**config.mk**
```make
export PLATFORM = asap7
export DESIGN_NAME = btb_assoc
export DESIGN_NICKNAME = d
export VERILOG_FILES = /design/src/rtl/btb_pkg.sv /design/src/rtl/btb_way.sv /design/src/rtl/btb_assoc.sv
export SDC_FILE = /design/constraint.sdc
export NUM_CORES = 1
export LEC_CHECK = 0
export ABC_AREA = 1
export BUFFER_PORTS_ARGS = -buffer_cell BUFx2_ASAP7_75t_R
export CORE_MARGIN = 1.2
export CORE_UTILIZATION = 40
export CORNER = TC
export DETAILED_ROUTE_END_ITERATION = 10
export HOLD_SLACK_MARGIN = 12.0
export MAX_ROUTING_LAYER = M5
export PLACE_DENSITY = 0.55
export SLEW_MARGIN = 20
export SYNTH_ARGS = -nofsm -noshare
export SYNTH_HDL_FRONTEND = slang
export SYNTH_SLANG_ARGS = --single-unit
```
**constraint.sdc**
```tcl
# times in ps, capacitances in fF
create_clock -name clk -period 690 [get_ports clk]
set_input_delay 34.5 -clock clk [delete_from_list [all_inputs] [get_ports clk]]
set_output_delay 34.5 -clock clk [all_outputs]
set_load 0.5 [all_outputs]
```
**src/rtl/btb_pkg.sv**
```systemverilog
// rtl/btb_pkg.sv - shared counter encodings, flush FSM states and counter helper for the BTB
package btb_pkg;

  localparam logic [1:0] CTR_SNT = 2'd0;
  localparam logic [1:0] CTR_WNT = 2'd1;
  localparam logic [1:0] CTR_WT  = 2'd2;
  localparam logic [1:0] CTR_ST  = 2'd3;

  typedef enum logic {
    IDLE  = 1'b0,
    FLUSH = 1'b1
  } fsm_state_e;

  // Saturating step of the 2-bit direction counter.
  function automatic logic [1:0] ctr_next(input logic [1:0] c, input logic taken);
    if (taken) return (c == CTR_ST) ? CTR_ST : c + 2'd1;
    else       return (c <= CTR_WNT) ? CTR_SNT : c - 2'd1;
  endfunction

endpackage

```
**src/rtl/btb_way.sv**
```systemverilog
// rtl/btb_way.sv - one BTB way: SETS entries, predict and update lookup ports,
// one write port and a per-set valid clear for the flush sequencer.
module btb_way #(
  parameter int XLEN     = 32,
  parameter int SETS     = 8,
  parameter int IDX_BITS = 3,
  parameter int TAG_BITS = 27
) (
  input  logic                clk,
  input  logic                rst_n,
  input  logic [IDX_BITS-1:0] i_p_idx,
  output logic                o_p_valid,
  output logic [TAG_BITS-1:0] o_p_tag,
  output logic [XLEN-1:0]     o_p_target,
  output logic [1:0]          o_p_ctr,
  input  logic [IDX_BITS-1:0] i_u_idx,
  output logic                o_u_valid,
  output logic [TAG_BITS-1:0] o_u_tag,
  output logic [XLEN-1:0]     o_u_target,
  output logic [1:0]          o_u_ctr,
  input  logic                i_wr_en,
  input  logic [IDX_BITS-1:0] i_wr_idx,
  input  logic [TAG_BITS-1:0] i_wr_tag,
  input  logic [XLEN-1:0]     i_wr_target,
  input  logic [1:0]          i_wr_ctr,
  input  logic                i_clr_en,
  input  logic [IDX_BITS-1:0] i_clr_idx
);

  typedef struct packed {
    logic [TAG_BITS-1:0] tag;
    logic [XLEN-1:0]     target;
    logic [1:0]          ctr;
  } entry_t;

  logic [SETS-1:0] r_valid;
  entry_t          r_ent [SETS];

  // Only valid bits need reset; payload is ignored until its valid bit is set.
  always_ff @(posedge clk or negedge rst_n) begin
    if (!rst_n) begin
      r_valid <= '0;
    end else begin
      if (i_clr_en) r_valid[i_clr_idx] <= 1'b0;
      if (i_wr_en)  r_valid[i_wr_idx]  <= 1'b1;
    end
  end

  always_ff @(posedge clk) begin
    if (i_wr_en) r_ent[i_wr_idx] <= '{tag: i_wr_tag, target: i_wr_target, ctr: i_wr_ctr};
  end

  assign o_p_valid  = r_valid[i_p_idx];
  assign o_p_tag    = r_ent[i_p_idx].tag;
  assign o_p_target = r_ent[i_p_idx].target;
  assign o_p_ctr    = r_ent[i_p_idx].ctr;

  assign o_u_valid  = r_valid[i_u_idx];
  assign o_u_tag    = r_ent[i_u_idx].tag;
  assign o_u_target = r_ent[i_u_idx].target;
  assign o_u_ctr    = r_ent[i_u_idx].ctr;

endmodule

```
**src/rtl/btb_assoc.sv**
```systemverilog
// rtl/btb_assoc.sv - set-associative BTB top: same-cycle prediction, resolved-branch
// learning with round-robin victims, and a one-set-per-cycle flush sequencer.
module btb_assoc
  import btb_pkg::*;
#(
  parameter int XLEN   = 32,
  parameter int SETS   = 8,
  parameter int WAYS   = 2,
  parameter int OFFSET = 2
) (
  input  logic            clk,
  input  logic            rst_n,
  input  logic [XLEN-1:0] pc,
  output logic            predict_hit,
  output logic            predict_taken,
  output logic [XLEN-1:0] predict_target,
  input  logic            update_valid,
  input  logic [XLEN-1:0] update_pc,
  input  logic [XLEN-1:0] update_target,
  input  logic            update_taken,
  input  logic            flush,
  output logic            flush_busy
);

  localparam int IDX_BITS = $clog2(SETS);
  localparam int TAG_BITS = XLEN - OFFSET - IDX_BITS;
  localparam int WAY_BITS = (WAYS > 1) ? $clog2(WAYS) : 1;

  fsm_state_e          r_state, w_state_nxt;
  logic [IDX_BITS-1:0] r_fc, w_fc_nxt;
  logic [WAY_BITS-1:0] r_rr [SETS];

  logic [IDX_BITS-1:0] w_p_idx, w_u_idx;
  logic [TAG_BITS-1:0] w_p_tagq, w_u_tagq;
  logic                w_unused;

  logic [WAYS-1:0]     w_p_valid, w_u_valid, w_wr_en, w_p_match;
  logic [TAG_BITS-1:0] w_p_tag [WAYS];
  logic [TAG_BITS-1:0] w_u_tag [WAYS];
  logic [XLEN-1:0]     w_p_target [WAYS];
  logic [XLEN-1:0]     w_u_target [WAYS];
  logic [1:0]          w_p_ctr [WAYS];
  logic [1:0]          w_u_ctr [WAYS];

  logic                w_u_hit, w_free, w_up_act;
  logic [WAY_BITS-1:0] w_u_hit_way, w_free_way, w_alloc_way;
  logic [XLEN-1:0]     w_hit_target, w_wr_target;
  logic [1:0]          w_hit_ctr, w_wr_ctr;

  assign w_p_idx  = pc[IDX_BITS+OFFSET-1:OFFSET];
  assign w_p_tagq = pc[XLEN-1:IDX_BITS+OFFSET];
  assign w_u_idx  = update_pc[IDX_BITS+OFFSET-1:OFFSET];
  assign w_u_tagq = update_pc[XLEN-1:IDX_BITS+OFFSET];
  assign w_unused = ^{pc[OFFSET-1:0], update_pc[OFFSET-1:0]};

  assign flush_busy = (r_state == FLUSH);
  // An update coinciding with flush acceptance is dropped along with those during FLUSH.
  assign w_up_act   = update_valid && (r_state == IDLE) && !flush;

  for (genvar g = 0; g < WAYS; g++) begin : g_way
    btb_way #(.XLEN(XLEN), .SETS(SETS), .IDX_BITS(IDX_BITS), .TAG_BITS(TAG_BITS)) u_way (
      .clk(clk), .rst_n(rst_n),
      .i_p_idx(w_p_idx), .o_p_valid(w_p_valid[g]), .o_p_tag(w_p_tag[g]),
      .o_p_target(w_p_target[g]), .o_p_ctr(w_p_ctr[g]),
      .i_u_idx(w_u_idx), .o_u_valid(w_u_valid[g]), .o_u_tag(w_u_tag[g]),
      .o_u_target(w_u_target[g]), .o_u_ctr(w_u_ctr[g]),
      .i_wr_en(w_wr_en[g]), .i_wr_idx(w_u_idx), .i_wr_tag(w_u_tagq),
      .i_wr_target(w_wr_target), .i_wr_ctr(w_wr_ctr),
      .i_clr_en(flush_busy), .i_clr_idx(r_fc)
    );
    assign w_p_match[g] = w_p_valid[g] && (w_p_tag[g] == w_p_tagq);
    assign w_wr_en[g]   = w_up_act && (w_u_hit ? (w_u_hit_way == WAY_BITS'(g))
                                               : (update_taken && (w_alloc_way == WAY_BITS'(g))));
  end

  always_comb begin
    predict_hit    = 1'b0;
    predict_taken  = 1'b0;
    predict_target = '0;
    if (!flush_busy) begin
      for (int w = 0; w < WAYS; w++) begin
        if (w_p_match[w]) begin
          predict_hit    = 1'b1;
          predict_taken  = w_p_ctr[w][1];
          predict_target = w_p_target[w];
        end
      end
    end
  end

  always_comb begin
    w_u_hit      = 1'b0;
    w_u_hit_way  = '0;
    w_hit_target = '0;
    w_hit_ctr    = CTR_SNT;
    w_free       = 1'b0;
    w_free_way   = '0;
    // Descending scan so the lowest-index invalid way wins.
    for (int w = WAYS - 1; w >= 0; w--) begin
      if (!w_u_valid[w]) begin
        w_free     = 1'b1;
        w_free_way = WAY_BITS'(w);
      end
    end
    for (int w = 0; w < WAYS; w++) begin
      if (w_u_valid[w] && (w_u_tag[w] == w_u_tagq)) begin
        w_u_hit      = 1'b1;
        w_u_hit_way  = WAY_BITS'(w);
        w_hit_target = w_u_target[w];
        w_hit_ctr    = w_u_ctr[w];
      end
    end
  end

  assign w_alloc_way = w_free ? w_free_way : r_rr[w_u_idx];
  assign w_wr_ctr    = w_u_hit ? ctr_next(w_hit_ctr, update_taken) : CTR_WT;
  assign w_wr_target = (w_u_hit && !update_taken) ? w_hit_target : update_target;

  always_ff @(posedge clk or negedge rst_n) begin
    if (!rst_n) begin
      for (int s = 0; s < SETS; s++) r_rr[s] <= '0;
    end else if (flush_busy) begin
      r_rr[r_fc] <= '0;
    end else if (w_up_act && !w_u_hit && update_taken) begin
      r_rr[w_u_idx] <= (WAYS == 1) ? '0 : w_alloc_way + WAY_BITS'(1);
    end
  end

  always_ff @(posedge clk or negedge rst_n) begin
    if (!rst_n) begin
      r_state <= IDLE;
      r_fc    <= '0;
    end else begin
      r_state <= w_state_nxt;
      r_fc    <= w_fc_nxt;
    end
  end

  always_comb begin
    w_state_nxt = r_state;
    w_fc_nxt    = r_fc;
    case (r_state)
      IDLE: begin
        if (flush) begin
          w_state_nxt = FLUSH;
          w_fc_nxt    = '0;
        end
      end
      FLUSH: begin
        if (r_fc == IDX_BITS'(SETS - 1)) w_state_nxt = IDLE;
        w_fc_nxt = r_fc + IDX_BITS'(1);
      end
      default: w_state_nxt = IDLE;
    endcase
  end

endmodule

```
After elaboration in Yosys (flattened, before gate mapping)
Memory sizes are Yosys's and may differ from the RTL's.
Index checks and enable logic that the tools add are counted.
{"block": "totals", "memories": 2, "input_bits": 101, "register_bits": 28, "wordCells": 130, "ramBits": 976, "output_inout_bits": 35}
{"block": "op_classes", "n_eq_ne": 7, "bitwise": 12, "n_reduce_logical": 21, "n_mux": 62, "add_sub_neg": 4, "order_cmp": 10}
{"name": "g_way[0].u_way.r_ent", "depth": 8, "word_bits": 61, "rd": 2, "rd_ports_with_merged_regs": 0, "write_ports": 1, "line": "btb_way.sv:37", "rtl": "entry_t r_ent [SETS];"}
{"name": "g_way[1].u_way.r_ent", "depth": 8, "word_bits": 61, "rd": 2, "rd_ports_with_merged_regs": 0, "write_ports": 1, "line": "btb_way.sv:37"}
{"operator": "two-way mux 32 bit", "count": 6}
{"operator": "== test 27 bit", "count": 4}
{"operator": "two-way mux 8 bit", "count": 6}
{"operator": "two-way mux 1 bit", "count": 31}
{"operator": "bitwise AND 8 bit", "count": 3}
{"operator": "logical AND 1 bit", "count": 17}
{"operator": "NOT 8 bit", "count": 2}
{"operator": "OR 8 bit", "count": 2}
{"operator": "binary-select mux 1 bit (select 3 bit)", "count": 5}
{"operator": "demux 1 bit (select 3 bit)", "count": 4}
{"operator": "< comparator 3 x 4 -> 1 bit (second input constant)", "count": 3}
{"operator": "two-way mux 2 bit", "count": 6}
{"operator": "bitwise mux 8 bit", "count": 1}
{"operator": "greater-or-equal comparator 4 bit (second input constant)", "count": 2}
{"operator": "< comparator 4 x 1 -> 1 bit (second input constant)", "count": 2}
{"operator": "NOT 3 -> 4 bit", "count": 2}
{"operator": "greater-or-equal comparator 3 x 1 -> 1 bit (second input constant)", "count": 2}
{"operator": "case mux 3 bit (2 select lines)", "count": 1}
{"operator": "adder 3 x 1 -> 3 bit (second input constant)", "count": 1}
{"operator": "== test 3 bit (second input constant)", "count": 1}
{"operator": "logical NOT 1 bit", "count": 3}
{"operator": "two-way mux 3 bit", "count": 1}
{"operator": "NOT 1 bit", "count": 3}
{"operator": "adder 2 x 1 -> 2 bit (second input constant)", "count": 1}
{"operator": "7 further kinds", "count": 7}

Depth between registers and ports, before layout
Gate-level depths: netlist of run 1.
{"block": "depth", "ltp_word": 11, "ltp_mapped": 24, "depth_no_buf": 18}

Hierarchy
From an unflattened synthesis of run 1, not the netlist that was laid out.
{"block": "hier_totals", "hier_cells": 9350, "hier_area_um2": 1047.646}
{"module": "btb_way at g_way[0].u_way", "area_each_um2": 467.872, "instances": 1, "cells_per_inst": 4108, "seq_area_each_um2": 145.333}
{"module": "btb_way at g_way[1].u_way", "area_each_um2": 467.406, "instances": 1, "cells_per_inst": 4107, "seq_area_each_um2": 145.333}
{"module": "btb_assoc", "area_each_um2": 112.368, "instances": 1, "cells_per_inst": 1135, "seq_area_each_um2": 4.549}

Least setup slack after synthesis of run 1
OpenSTA, ideal clock, no wires.
{"block": "synth_path", "path_type": "input to register", "from": "input update_pc[2]", "to": "memory g_way[1].u_way.r_ent[2][50] (netlist name)", "setup_time_ps": 21.5, "setup_slack_ps": 189.0, "required_time_ps": 668.5, "arrival_ps": 479.5, "n_path_buf": 6, "stages": 22, "path_cell_list": "BUFx6f -> INVx4 -> BUFx12f -> BUFx3 -> NAND2x1 -> NAND3x1 -> NAND2x1 -> INVx1 -> AOI21x1 -> NOR2x1 -> NAND2x1 -> NOR2x1 -> NAND2x1 -> INVx1 -> NAND2x1 -> NOR2x2 -> OAI21x1 -> BUFx6f -> NOR2x2 -> BUFx3 -> BUFx3 -> OAI21x1"}
{"block": "synth_between", "elab_chain_len": 10, "word_cells_on_any_way": 26, "classes_between": "2 x eq/ne; 17 x mux; 1 x bitwise; 4 x reduce/logical; 2 x memory"}
{"item": "start, declared", "line": "btb_assoc.sv:18", "rtl": "input logic [XLEN-1:0] update_pc,"}
{"item": "parallel branches: the longest is 10 deep, another holds memory read (8 x 61 bit)"}
{"item": "end, declared", "line": "btb_way.sv:37"}
Parallel ways; which one is timed is not known. The select of a mux whose other input is x is not followed.

Worst setup path in the final report of run 1
{"block": "layout_path", "from": "input pc[2]", "to": "output predict_taken"}
{"block": "layout_between", "elab_chain_len": 6, "word_cells_on_any_way": 13, "classes_between": "2 x eq/ne; 7 x mux; 2 x reduce/logical; 2 x memory"}
{"item": "start, declared", "line": "btb_assoc.sv:13", "rtl": "input logic [XLEN-1:0] pc,"}
{"item": "memory read (8 x 61 bit) or binary-select mux 1 bit (select 3 bit) (tied branches)"}
{"item": "== test 27 bit or two-way mux 1 bit (tied branches)", "line": "btb_assoc.sv:71, btb_way.sv:53"}
{"item": "logical AND 1 bit", "line": "btb_assoc.sv:71", "rtl": "assign w_p_match[g] = w_p_valid[g] && (w_p_tag[g] == w_p_tagq);"}
{"item": "two-way mux 1 bit", "line": "btb_assoc.sv:82", "rtl": "if (w_p_match[w]) begin"}
{"item": "two-way mux 1 bit *", "line": "btb_assoc.sv:82"}
{"item": "two-way mux 1 bit *", "line": "btb_assoc.sv:80", "rtl": "if (!flush_busy) begin"}
{"item": "end, declared", "line": "btb_assoc.sv:15", "rtl": "output logic predict_taken,"}
Mark *: on every way between the ends. The rest lies on a longest branch, timed or not. The select of a mux whose other input is x is not followed.

==> summary.txt, run 1 <==
Timing
  – Final-report hold violation count: 0
  – Max Slew Vio Count: 0
  – Final min period: 667 ps
  – Least-Margin Pin Slew: 254 ps
  – Final worst-path cycle share: 96.7%
  – Final setup TNS: 0 ps
  – WHS: 27.3 ps
  – Highest clock rate: 1.50 GHz
  – Fin worst setup slack: 23.0 ps
  – # setup viols final: 0
  – RSZ-0062 raised after global routing: no
  – Rel. slew slack: 20.5%
  – Setup Skew: 15.6 ps

Critical path
  – Reg2reg start: g_way[0].u_way.r_ent[4][57]$_DFFE_PP_
  – Worst R2R Setup Slack: 125 ps
  – Reg2Reg Depth: 18
  – Crit-path max cell delay: 59 ps
  – WP data arrival: 632 ps
  – CP Class: in -> out
  – CP required: 656 ps
  – Critical-path cell list: BUFx8 -> INVx4 -> BUFx3 -> AO21x1 -> AO21x1 -> AO21x1 -> AND3x1 -> NOR2x1 -> AND2x2 -> NAND2x1 -> NOR2x1 -> NAND2x1 -> BUFx6f -> BUFx24 -> NOR3x1 -> NOR2x1 -> NOR2x1 -> BUFx2
  – Startpoint Class: input port
  – Reg2reg end: g_way[1].u_way.r_ent[5][31]$_DFFE_PP_
  – Buf+Inv Stages, Crit Path: 6
  – CP top delay family: buffers and inverters
  – Slowest-stage cell, CP: BUFx3
  – CP Capture Type: output pin
  – Crit. path cell count: 18
  – CP Max Fanout: 32
  – Most frequent CP cell: NOR2x1

Flow run
  – MaxCap Viol Count: 0

Placed design
  – Dpl cell area: 974 um2
  – Buffers added on ports: 131
  – Gpl congestion: 0.679
  – Detailed Place HPWL: 19.4 mm
  – Post-place setup slack: 3.55 ps

Routing
  – Iter 0 DRT Violations: 1199
  – Antenna Nets Post-Route: 0
  – Final wirelength: 29.2 mm
  – DRT Pass-1 Iters: 6
  – WL/cell: 3.34 um
  – Remaining DRCs: 0
  – Vias: 73300
  – Via density: 8.40

Yosys
  – Top cell type's share of synthesized area: 29.4%
  – Syn. warnings: 1
  – Synth top area cells: DFFHQNx1, AOI21x1, NAND2x1
  – Sequential cell area fraction in the yosys report: 30.5%
  – Yosys cell types: 43
  – Post-synth ARST share: 2.79%
  – Mean Syn Cell Area: 0.118 um2
  – Top_reg_cell synth: DFFHQNx1
  – Mapped Cells: 8227
  – Yosys reg bits: 1004
  – Synth Cell Area: 968 um2
  – Largest area contributor in the netlist: DFFHQNx1

Die
  – Full die area: 2660 um2
  – Core area: 2400 um2
  – Num ports: 136
  – Die Wd: 51.6 um
  – Chip Height: 51.6 um
  – Initial core utilization: 40.3%
  – Site Rows: 181

Clocking
  – Total CTS buffers: 59
  – CTS sink count: 1004
  – Clk root buf: BUFx16f
  – Clk slew on worst S/H paths: 19 ps
  – H-tree levels: 2
  – Clock Latency Late Sink: 104 ps
  – CTS tree: done
  – CTS Buffer Depth: 3

Worst hold path
  – Hold path depth: 5
  – Hold EP: g_way[0].u_way.r_ent[7][21]$_DFFE_PP_
  – HP Class: in -> reg
  – Min-delay src: update_target[19]

Pwr
  – IR drop worst, VDD: 0.00312 V
  – P_leak: 897 nW
  – P per Cell Area: 5720 nW/um2

Layout
  – Share of cells above drive strength 1: 11.7%
  – Area delta synth->final: 5.22%
  – Filler Cell Count: 12200
  – N_diodes: 0
  – Multi-input logic area: 580 um2
  – Util after Layout: 42.4%
  – Final #Nets: 8328
  – Register area: 295 um2
  – Post-Layout Inst Area: 1020 um2

Run status
  – Status: finished clean

Global routing
  – Largest net degree at the start of global routing: 105
  – M4 Use GR: 2.40%
  – M3 Usage GRT: 27.0%
  – GRT M2 Usage: 30.5%
  – Overall global routing resource usage: 16.6%
  – Global route hottest layer: M2
  – Gr ovfl total: 0
  – First-pass GRT wire length: 41.2 mm
  – Vias in the first global route: 62700
==> sequential cells by signal, summed over array words and instances (netlist names) <==
signal               cells
r_rr                     8
g_way.u_way.r_valid     16
r_fc                     3
flush_busy               1
g_way.u_way.r_ent      976
==> worst max-delay path by stage <==
stage / slack (ps) / from / end
floorplan: 189 / update_pc[2] / g_way[1].u_way.r_ent[2][50]$_DFFE_PP_
global placement: 8 / update_pc[2] / g_way[0].u_way.r_ent[1][46]$_DFFE_PP_
detailed placement: 4 / update_pc[3] / g_way[0].u_way.r_ent[1][45]$_DFFE_PP_
CTS: 56 / pc[4] / predict_target[29]
global route: 2 / pc[2] / predict_taken
finish: 23 / pc[2] / predict_taken
==> metal layers <==
| layer | vias up | wire length, um |
|---|---|---|
| M7 | - | 0 |
| M1 | 27000 | - |
| M3 | 4207 | 14500 |
| M6 | 0 | 0 |
| M4 | 310 | 2680 |
| M5 | 0 | 535 |
| M2 | 41800 | 11400 |
==> cell families (layout without fill, tap and decap cells) <==
family                    Yosys count  after routing  synth area share [%]
AOI/OAI and AO/OA                3166           3166                  34.6
other                               1             28               0.00452
DFF                              1004           1004                  30.5
xor gates and xnor gates           43             43                 0.712
buffers and inverters            1522           1545                  9.64
and+or+nand+nor                  2491           2491                  24.5
==> cell type report <==
cell class	count	area share, %
Clock buffer	96	3.09
Clock inverter	15	0.215
Inverter	819	3.56
Multi-Input combinational cell	5700	56.9
Sequential cell	1004	29.0
Tap cell	453	1.30
Tie cell	28	0.120
Timing Repair Buffer	615	5.85
==> cells in the final DEF (no fill, tap or decap), types with 5 or more instances in the layout <==
master       count
AND2x2          44
AND3x1          56
AND5x1          40
AO21x1        1257
AO221x1          5
AO22x1          14
AO32x1          59
AOI21x1        996
AOI221x1        18
AOI22x1         40
BUFx10          23
BUFx16f          5
BUFx2          272
BUFx24          64
BUFx3          226
BUFx4f          14
BUFx6f         101
DFFASRHQNx1     28
DFFHQNx1       976
INVx1          810
INVx3            9
NAND2x1       1285
NAND2x2         12
NAND3x1        126
NOR2x1         768
NOR2x2          15
NOR3x1          81
NOR3x2           8
OA211x2         20
OA21x2          57
OAI21x1        694
OR2x2           33
OR4x1           19
TIEHIx1         28
XNOR2x2          8
XOR2x2          35
==> report_power, final <==
part	switching, mW	internal [mW]	leakage (nW)
Clock	0.675	1.02	52.1
Sequential	0.224	2.31	217
Combinational	0.946	0.654	628
==> worst register-to-register path, stage by stage (launching register included) <==
cell      delay (ps)
DFFHQNx1          63
NOR2x1            19
OAI21x1           14
AOI21x1           27
INVx1             25
AOI21x1           33
NOR2x1            38
NAND2x1           21
NOR2x1            15
NAND2x1           14
NOR2x1            26
NAND2x1           34
AOI21x1           50
BUFx6f            54
OAI21x1           25
OAI21x1           12
BUFx2             22
BUFx6f            24
AOI21x1           27
==> synthesized netlist by cell type (29+ instances only) <==
cell type,instances
NAND2x1,1285
AO21x1,1257
AOI21x1,996
DFFHQNx1,976
INVx1,813
NOR2x1,768
OAI21x1,694
BUFx2,492
BUFx3,144
NAND3x1,126
NOR3x1,81
AO32x1,59
OA21x2,57
AND3x1,56
AND2x2,44
AND5x1,40
AOI22x1,40
XOR2x2,35
OR2x2,33
BUFx4f,29
==> per-stage QoR <==
stage,cells,power (mW)
after floorplan,8254,3.95
after global placement,8477,4.15
after detailed placement,8477,4.17
after CTS,8727,5.83
after global routing,8730,5.98
final,8730,5.82
==> what timing repair did <==
item                                   4_1_cts  5_1_grt
setup buffers                                0        0
endpoints found under the hold margin      960        0
setup endpoints to repair                    0        1
hold buffers                               139        0
resized for setup                            0        1
No activity file was read; power rests on OpenSTA's default activity.
==> inputs of run 2 (changes only) <==
--- a/config.mk
+++ b/config.mk
@@ -17,4 +17,6 @@
 export SLEW_MARGIN = 20
 export SYNTH_ARGS = -nofsm -noshare
 export SYNTH_HDL_FRONTEND = slang
+export SYNTH_HIERARCHICAL = 1
+export SYNTH_MINIMUM_KEEP_SIZE = 0
 export SYNTH_SLANG_ARGS = --single-unit
==> summary.txt, run 2 <==
Run status
  – Status: finished, violations left
  – Failing checks: slew limit

Critical path
  – WP data arrival: 643 ps (+11 ps)
  – CP required: 656 ps (about the same)
  – CP Max Fanout: 49 (+53%)
  – CP Capture Type: output pin
  – Reg2Reg Depth: 21 (+3)
  – Startpoint Class: input port
  – CP Class: in -> out

Die
  – Chip Height: 53.5 um (+3.7%)
  – Die Wd: 53.5 um (+3.7%)
  – Site Rows: 188 (+3.9%)
  – Full die area: 2860 um2 (+7.5%)
  – Initial core utilization: 40.3% (about the same)
  – Core area: 2590 um2 (+7.9%)
  – Num ports: 136 (unchanged)

Pwr
  – Clock power share: 31.3% (+2.2 points)
  – P_leak: 1030 nW (+15%)
  – Cell internal pwr: 3.60 mW (-9.5%)
  – P per Cell Area: 4760 nW/um2 (-17%)
  – IR drop worst, VDD: 0.00298 V (-4.6%)
  – Pwr Total: 5.24 mW (-10%)
  – Comb power frac: 27.5% (about the same)
  – Reg power frac: 41.2% (-2.2 points)
  – Switching share of power: 31.3% (-0.38 points)
  – P_sw: 1.64 mW (-11%)

Placed design
  – Buffers added on ports: 131 (unchanged)
  – Detailed Place HPWL: 19.5 mm (+0.66%)
  – Post-place setup slack: 21.5 ps (+18.0 ps)
  – Gpl congestion: 0.652 (-4.1%)
  – Dpl cell area: 1050 um2 (+8.3%)
  – Placed Instances: 9735 (+15%)

Yosys
  – Mapped Cells: 9320 (+13%)
  – Syn. warnings: 34 (+33)
  – Mean Syn Cell Area: 0.112 um2 (-4.8%)
  – Synth Cell Area: 1040 um2 (+7.9%)

Layout
  – Util after Layout: 42.5% (+0.11 points)
  – Filler Cell Count: 13300 (+9.5%)
  – Regs by FF count: g_way.u_way/r_ent: 976 flops, g_way.u_way/r_valid: 16 flops, r_rr: 8 flops
  – Area delta synth->final: 5.49%
  – Reg with most FFs: g_way.u_way/r_ent
  – Final #Nets: 9506 (+14%)
  – Commonest non-fill, non-tap cell in the layout: NAND2x1
  – Final non-filler cell total: 10000 (+15%)
  – Post-Layout Inst Area: 1100 um2 (+8.2%)
  – Most frequent cells in the layout: NAND2x1, NOR2x1, OAI21x1
  – N_diodes: 0 (unchanged)
  – Share of cells above drive strength 1: 18.7% (+6.9 points)
  – Max reg flops: 976 (unchanged)

Clocking
  – CTS sink count: 1004 (unchanged)
  – Clk slew on worst S/H paths: 17 ps (-2 ps)
  – Clock Latency Late Sink: 109 ps (+5 ps)
  – H-tree levels: 2 (unchanged)
  – CTS tree: done
  – CTS Buffer Depth: 3 (unchanged)
  – Total CTS buffers: 59 (unchanged)
  – Clk root buf: BUFx16f

Routing
  – Antenna Nets Post-Route: 0 (unchanged)
  – Via density: 7.64 (-9.1%)
  – Vias: 76500 (+4.3%)
  – Final wirelength: 28.7 mm (-1.4%)
  – Iter 0 DRT Violations: 911 (-24%)
  – Remaining DRCs: 0 (unchanged)
  – DRT Pass-1 Iters: 4 (-2)
  – WL/cell: 2.87 um (-14%)

Timing
  – Final worst-path cycle share: 98.2% (+1.5 points)
  – Final min period: 677 ps (+10.5 ps)
  – # setup viols final: 0 (unchanged)
  – RSZ-0062 raised after global routing: no
  – Rel. slew slack: -4.56% (-25 points)
  – Final setup TNS: 0 ps (unchanged)
  – Least-Margin Pin Slew: 335 ps (+80.1 ps)
  – WHS: 30.3 ps (+2.93 ps)
  – Setup Skew: 19.7 ps (+4.11 ps)
  – Fin worst setup slack: 12.5 ps (-10.5 ps)
  – Highest clock rate: 1.48 GHz (-1.6%)
  – Max Slew Vio Count: 17 (+17)
  – Final-report hold violation count: 0 (unchanged)

Global routing
  – Vias in the first global route: 66400 (+5.9%)
  – First-pass GRT wire length: 41.3 mm (+0.44%)
  – Largest net degree at the start of global routing: 144 (+37%)
  – Gr ovfl total: 0 (unchanged)
  – Overall global routing resource usage: 15.3% (-1.3 points)

Worst hold path
  – HP Class: in -> reg
  – Hold path depth: 4 (-1)

Flow run
  – MaxCap Viol Count: 0 (unchanged)
[run 2: path summary, 6_finish.rpt]
path | endpoint | startpoint | slack, ps
hold / removal | g_way[0].u_way/r_ent[6][34]$_DFFE_PP_ | update_pc[5] | 30
hold reg to reg | g_way[1].u_way/r_valid[0]$_DFF_PN0_ | g_way[1].u_way/r_valid[0]$_DFF_PN0_ | 56
setup reg to reg | g_way[0].u_way/r_ent[0][10]$_DFFE_PP_ | g_way[1].u_way/r_ent[7][50]$_DFFE_PP_ | 93
min in group asynchronous | g_way[1].u_way/r_valid[4]$_DFF_PN0_ | rst_n | 42
setup / recovery | predict_target[24] | pc[3] | 13
max in group asynchronous | r_rr[1]$_DFFE_PN0P_ | rst_n | 559
[run 2: layout make-up]
| cell class | count | area (um2) | share of cell area (%) |
|---|---|---|---|
| tie cells | 28 | 1.22 | 0.111 |
| clock inverters | 10 | 1.57 | 0.143 |
| inverters | 1075 | 48.3 | 4.38 |
| repair buffers | 634 | 65.8 | 5.97 |
| flip-flops and latches | 1004 | 295 | 26.8 |
| well taps | 566 | 16.5 | 1.50 |
| clock buffers | 99 | 30.4 | 2.76 |
| multi-input cells | 6603 | 643 | 58.3 |
[run 2: worst max-delay path, cell delays in order]
cell and delay [ps]:
BUFx8 29, INVx8 44, BUFx6f 61, OAI21x1 26, NOR2x1 17, OAI21x1 12, NAND2x1 31, XNOR2x2 41
AND4x1 20, NAND3x1 34, BUFx3 84, OAI21x1 37, AOI21x1 27, BUFx2 25
[run 2: what timing repair did]
item	4_1_cts	5_1_grt
gates resized for setup	0	0
setup endpoints to repair	0	22
endpoints found under the hold margin	323	0
hold buffers	165	0
setup buffers	0	3
[run 2: power by group through the flow]
stage	registers, mW	clock network (mW)	logic (mW)
after floorplan	2.21	0	1.24
after global placement	2.22	0	1.40
after detailed placement	2.22	0	1.41
after CTS	2.16	1.65	1.43
after global routing	2.17	1.71	1.51
final	2.16	1.64	1.44
[run 2: metal layers]
layer / global-route usage [%] / wire [um] / vias up / part of all wire (%)
M1: - / - / 29400 / -
M2: 29.3 / 11900 / 43300 / 41
M3: 24.6 / 14100 / 3611 / 49
M4: 1.72 / 2260 / 243 / 7.9
M5: 1.29 / 446 / 0 / 1.6
M6: - / 0 / 0 / 0
M7: - / 0 / - / 0
==> inputs of run 3 (changes only) <==
--- a/config.mk
+++ b/config.mk
@@ -11,7 +11,6 @@
 export CORE_UTILIZATION = 40
 export CORNER = TC
 export DETAILED_ROUTE_END_ITERATION = 10
-export HOLD_SLACK_MARGIN = 12.0
 export MAX_ROUTING_LAYER = M5
 export PLACE_DENSITY = 0.55
 export SLEW_MARGIN = 20
==> constraint.sdc (replaced) <==
# times in ps, capacitances in fF
create_clock -name clk -period 690 [get_ports clk]
set_input_delay 207 -clock clk [delete_from_list [all_inputs] [get_ports clk]]
set_output_delay 207 -clock clk [all_outputs]
set_load 0.5 [all_outputs]
==> summary.txt, run 3 (same netlist as run 2, synthesis figures left out) <==
Die
  – Full die area: 2860 um2 (unchanged)
  – Chip Height: 53.5 um (unchanged)
  – Site Rows: 188 (unchanged)
  – Num ports: 136 (unchanged)
  – Initial core utilization: 40.3% (unchanged)
  – Core area: 2590 um2 (unchanged)
  – Die Wd: 53.5 um (unchanged)

Pwr
  – P per Cell Area: 4650 nW/um2 (-2.3%)
  – P_leak: 1130 nW (+9.9%)
  – IR drop worst, VDD: 0.00287 V (-3.6%)

Routing
  – M2 wire length: 11.8 mm (-0.62%)
  – Vias: 78100 (+2.1%)
  – Final wirelength: 29.8 mm (+3.7%)
  – Routed wl M4: 2.73 mm (+21%)
  – Wire length on M3: 14.7 mm (+4.3%)
  – Via density: 7.50 (-1.8%)
  – Remaining DRCs: 0 (unchanged)
  – DRT Pass-1 Iters: 5 (+1)
  – Iter 0 DRT Violations: 1140 (+25%)
  – Antenna Nets Post-Route: 0 (unchanged)
  – WL/cell: 2.86 um (-0.19%)

Worst hold path
  – HP Class: reg -> reg
  – Hold EP: g_way[1].u_way/r_valid[0]$_DFF_PN0_
  – Min-delay src: g_way[1].u_way/r_valid[0]$_DFF_PN0_
  – Hold path depth: 1 (-3)

Critical path
  – Most frequent CP cell: BUFx3
  – Slowest-stage cell, CP: BUFx10
  – CP Max Fanout: 54 (+10%)
  – Reg2reg end: g_way[1].u_way/r_ent[4][15]$_DFFE_PP_
  – WP data arrival: 643 ps (about the same)
  – Reg2reg start: g_way[1].u_way/r_ent[6][37]$_DFFE_PP_
  – Critical-path cell list: BUFx16f -> BUFx3 -> BUFx3 -> BUFx10 -> BUFx24 -> OR2x2 -> AOI21x1 -> OAI21x1 -> NAND2x1 -> NAND2x1 -> AOI21x1 -> BUFx3
  – Reg2Reg Depth: 22 (+4.8%)
  – CP Class: in -> out
  – Startpoint Class: input port
  – Crit-path max cell delay: 61 ps (-23 ps)
  – Buf+Inv Stages, Crit Path: 6 (+1)
  – CP required: 483 ps (-172 ps)
  – Worst R2R Setup Slack: 146 ps (+53 ps)
  – CP Capture Type: output pin
  – CP top delay family: buffers and inverters

Clocking
  – Clk root buf: BUFx16f
  – Clock Latency Late Sink: 106 ps (-4 ps)
  – Total CTS buffers: 59 (unchanged)
  – CTS sink count: 1004 (unchanged)
  – Hold buffer count at CTS: 0 (-100%)
  – CTS tree: done
  – CTS Buffer Depth: 3 (unchanged)
  – Clk slew on worst S/H paths: 15 ps (about the same)
  – H-tree levels: 2 (unchanged)

Timing
  – Final-report hold violation count: 0 (unchanged)
  – Fin worst setup slack: -160 ps (-172 ps)
  – Final min period: 850 ps (+172 ps)
  – Setup Skew: 14.0 ps (-5.65 ps)
  – Least-Margin Pin Slew: 286 ps (-48.9 ps)
  – Highest clock rate: 1.18 GHz (-20%)
  – Final worst-path cycle share: 123% (+25 points)
  – Max Slew Vio Count: 0 (-17)
  – RSZ-0062 raised after global routing: yes
  – Rel. slew slack: 10.7% (+15 points)
  – # setup viols final: 37 (+37)

Layout
  – Reg with most FFs: g_way.u_way/r_ent
  – Share of cells above drive strength 1: 23.0% (+4.3 points)
  – Commonest non-fill, non-tap cell in the layout: NAND2x1
  – N_diodes: 0 (unchanged)
  – Regs by FF count: g_way.u_way/r_ent: 976 flops, g_way.u_way/r_valid: 16 flops, r_rr: 8 flops
  – Most frequent cells in the layout: NAND2x1, NOR2x1, OAI21x1
  – Post-Layout Inst Area: 1160 um2 (+5.0%)
  – Filler Cell Count: 13500 (+0.99%)
  – Final #Nets: 9900 (+4.1%)
  – Max reg flops: 976 (unchanged)
  – Area delta synth->final: 10.7%

Placed design
  – Detailed Place HPWL: 22.2 mm (+14%)
  – Buffers added on ports: 131 (unchanged)
  – Gpl congestion: 0.690 (+5.9%)
  – Post-place setup slack: -179 ps (-200 ps)
  – Dpl cell area: 1110 um2 (+5.1%)

Global routing
  – Vias in the first global route: 68300 (+2.9%)
  – Largest net degree at the start of global routing: 108 (-25%)
  – Overall global routing resource usage: 15.8% (+0.49 points)
  – Gr ovfl total: 0 (unchanged)
  – First-pass GRT wire length: 42.5 mm (+2.9%)

Flow run
  – MaxCap Viol Count: 0 (unchanged)

Run status
  – Status: finished, violations left
  – Failing checks: setup timing
## run 3: through the flow
step / std cells / total power [mW] / hold WS [ps] / TNS, ps / util, %
2_1_floorplan: 9345 / 3.46 / 54.9 / -2224 / -
3_3_place_gp: 10300 / 3.72 / 56.7 / -93470 / 42.8
3_5_place_dp: 10300 / 3.73 / 57.7 / -92849 / 42.8
4_1_cts: 10400 / 5.38 / 57.4 / -4630 / 44.3
5_1_grt: 10400 / 5.52 / 58.9 / -6190 / 44.7
6_report: 10400 / 5.38 / 57.6 / -4843 / 44.7
## run 3: layout make-up
cell class | instances | area [um2] | area share, %
flip-flops and latches | 1004 | 295 | 25.5
tie cells | 28 | 1.22 | 0.106
repair inverters | 1 | 0.117 | 0.0101
repair buffers | 1027 | 116 | 10.0
well taps | 566 | 16.5 | 1.43
multi-input cells | 6603 | 645 | 55.8
inverters | 1075 | 49.6 | 4.28
clock buffers | 100 | 31.5 | 2.72
clock inverters | 10 | 1.28 | 0.111
## run 3: worst reg2reg max path, delay by kind of cell, from the launching register on
| family | cells | stage delay, ps |
|---|---|---|
| and+or+nand+nor | 14 | 300 |
| AOI/OAI and AO/OA | 3 | 63 |
| buffers and inverters | 5 | 105 |
| DFF | 1 | 62 |
## run 3: worst max-delay path by stage
stage / from / end / slack [ps] / depth (start not counted)
finish: pc[2] / predict_target[6] / -160 / 12
global route: pc[2] / predict_target[17] / -165 / 12
CTS: pc[2] / predict_target[17] / -138 / 18
detailed placement: pc[2] / predict_target[10] / -179 / 17
global placement: pc[2] / predict_target[10] / -177 / 17
floorplan: pc[2] / predict_target[10] / -65 / 18
## run 3: what timing repair did
item                                    in CTS  in global routing
gates cloned                                10                  8
endpoints found under the setup margin      34                863
gates resized for setup                     96                 89
setup buffers                               10                 22
pin swaps                                   20                 40
## run 3: report_power, final
group / total, mW / internal (mW) / switching [mW]
combinational: 1.54 / 0.619 / 0.916
sequential: 2.17 / 2.07 / 0.0943
clock: 1.68 / 1.01 / 0.669
total: 5.38 / 3.70 / 1.68
## run 3: layer usage
metal	up-vias	GRT usage, %	share of wire [%]
M7	-	-	0
M1	30100	-	-
M2	44000	29.2	40
M4	282	2.49	9.2
M6	0	-	0
M3	3614	25.6	49
M5	0	1.48	1.7
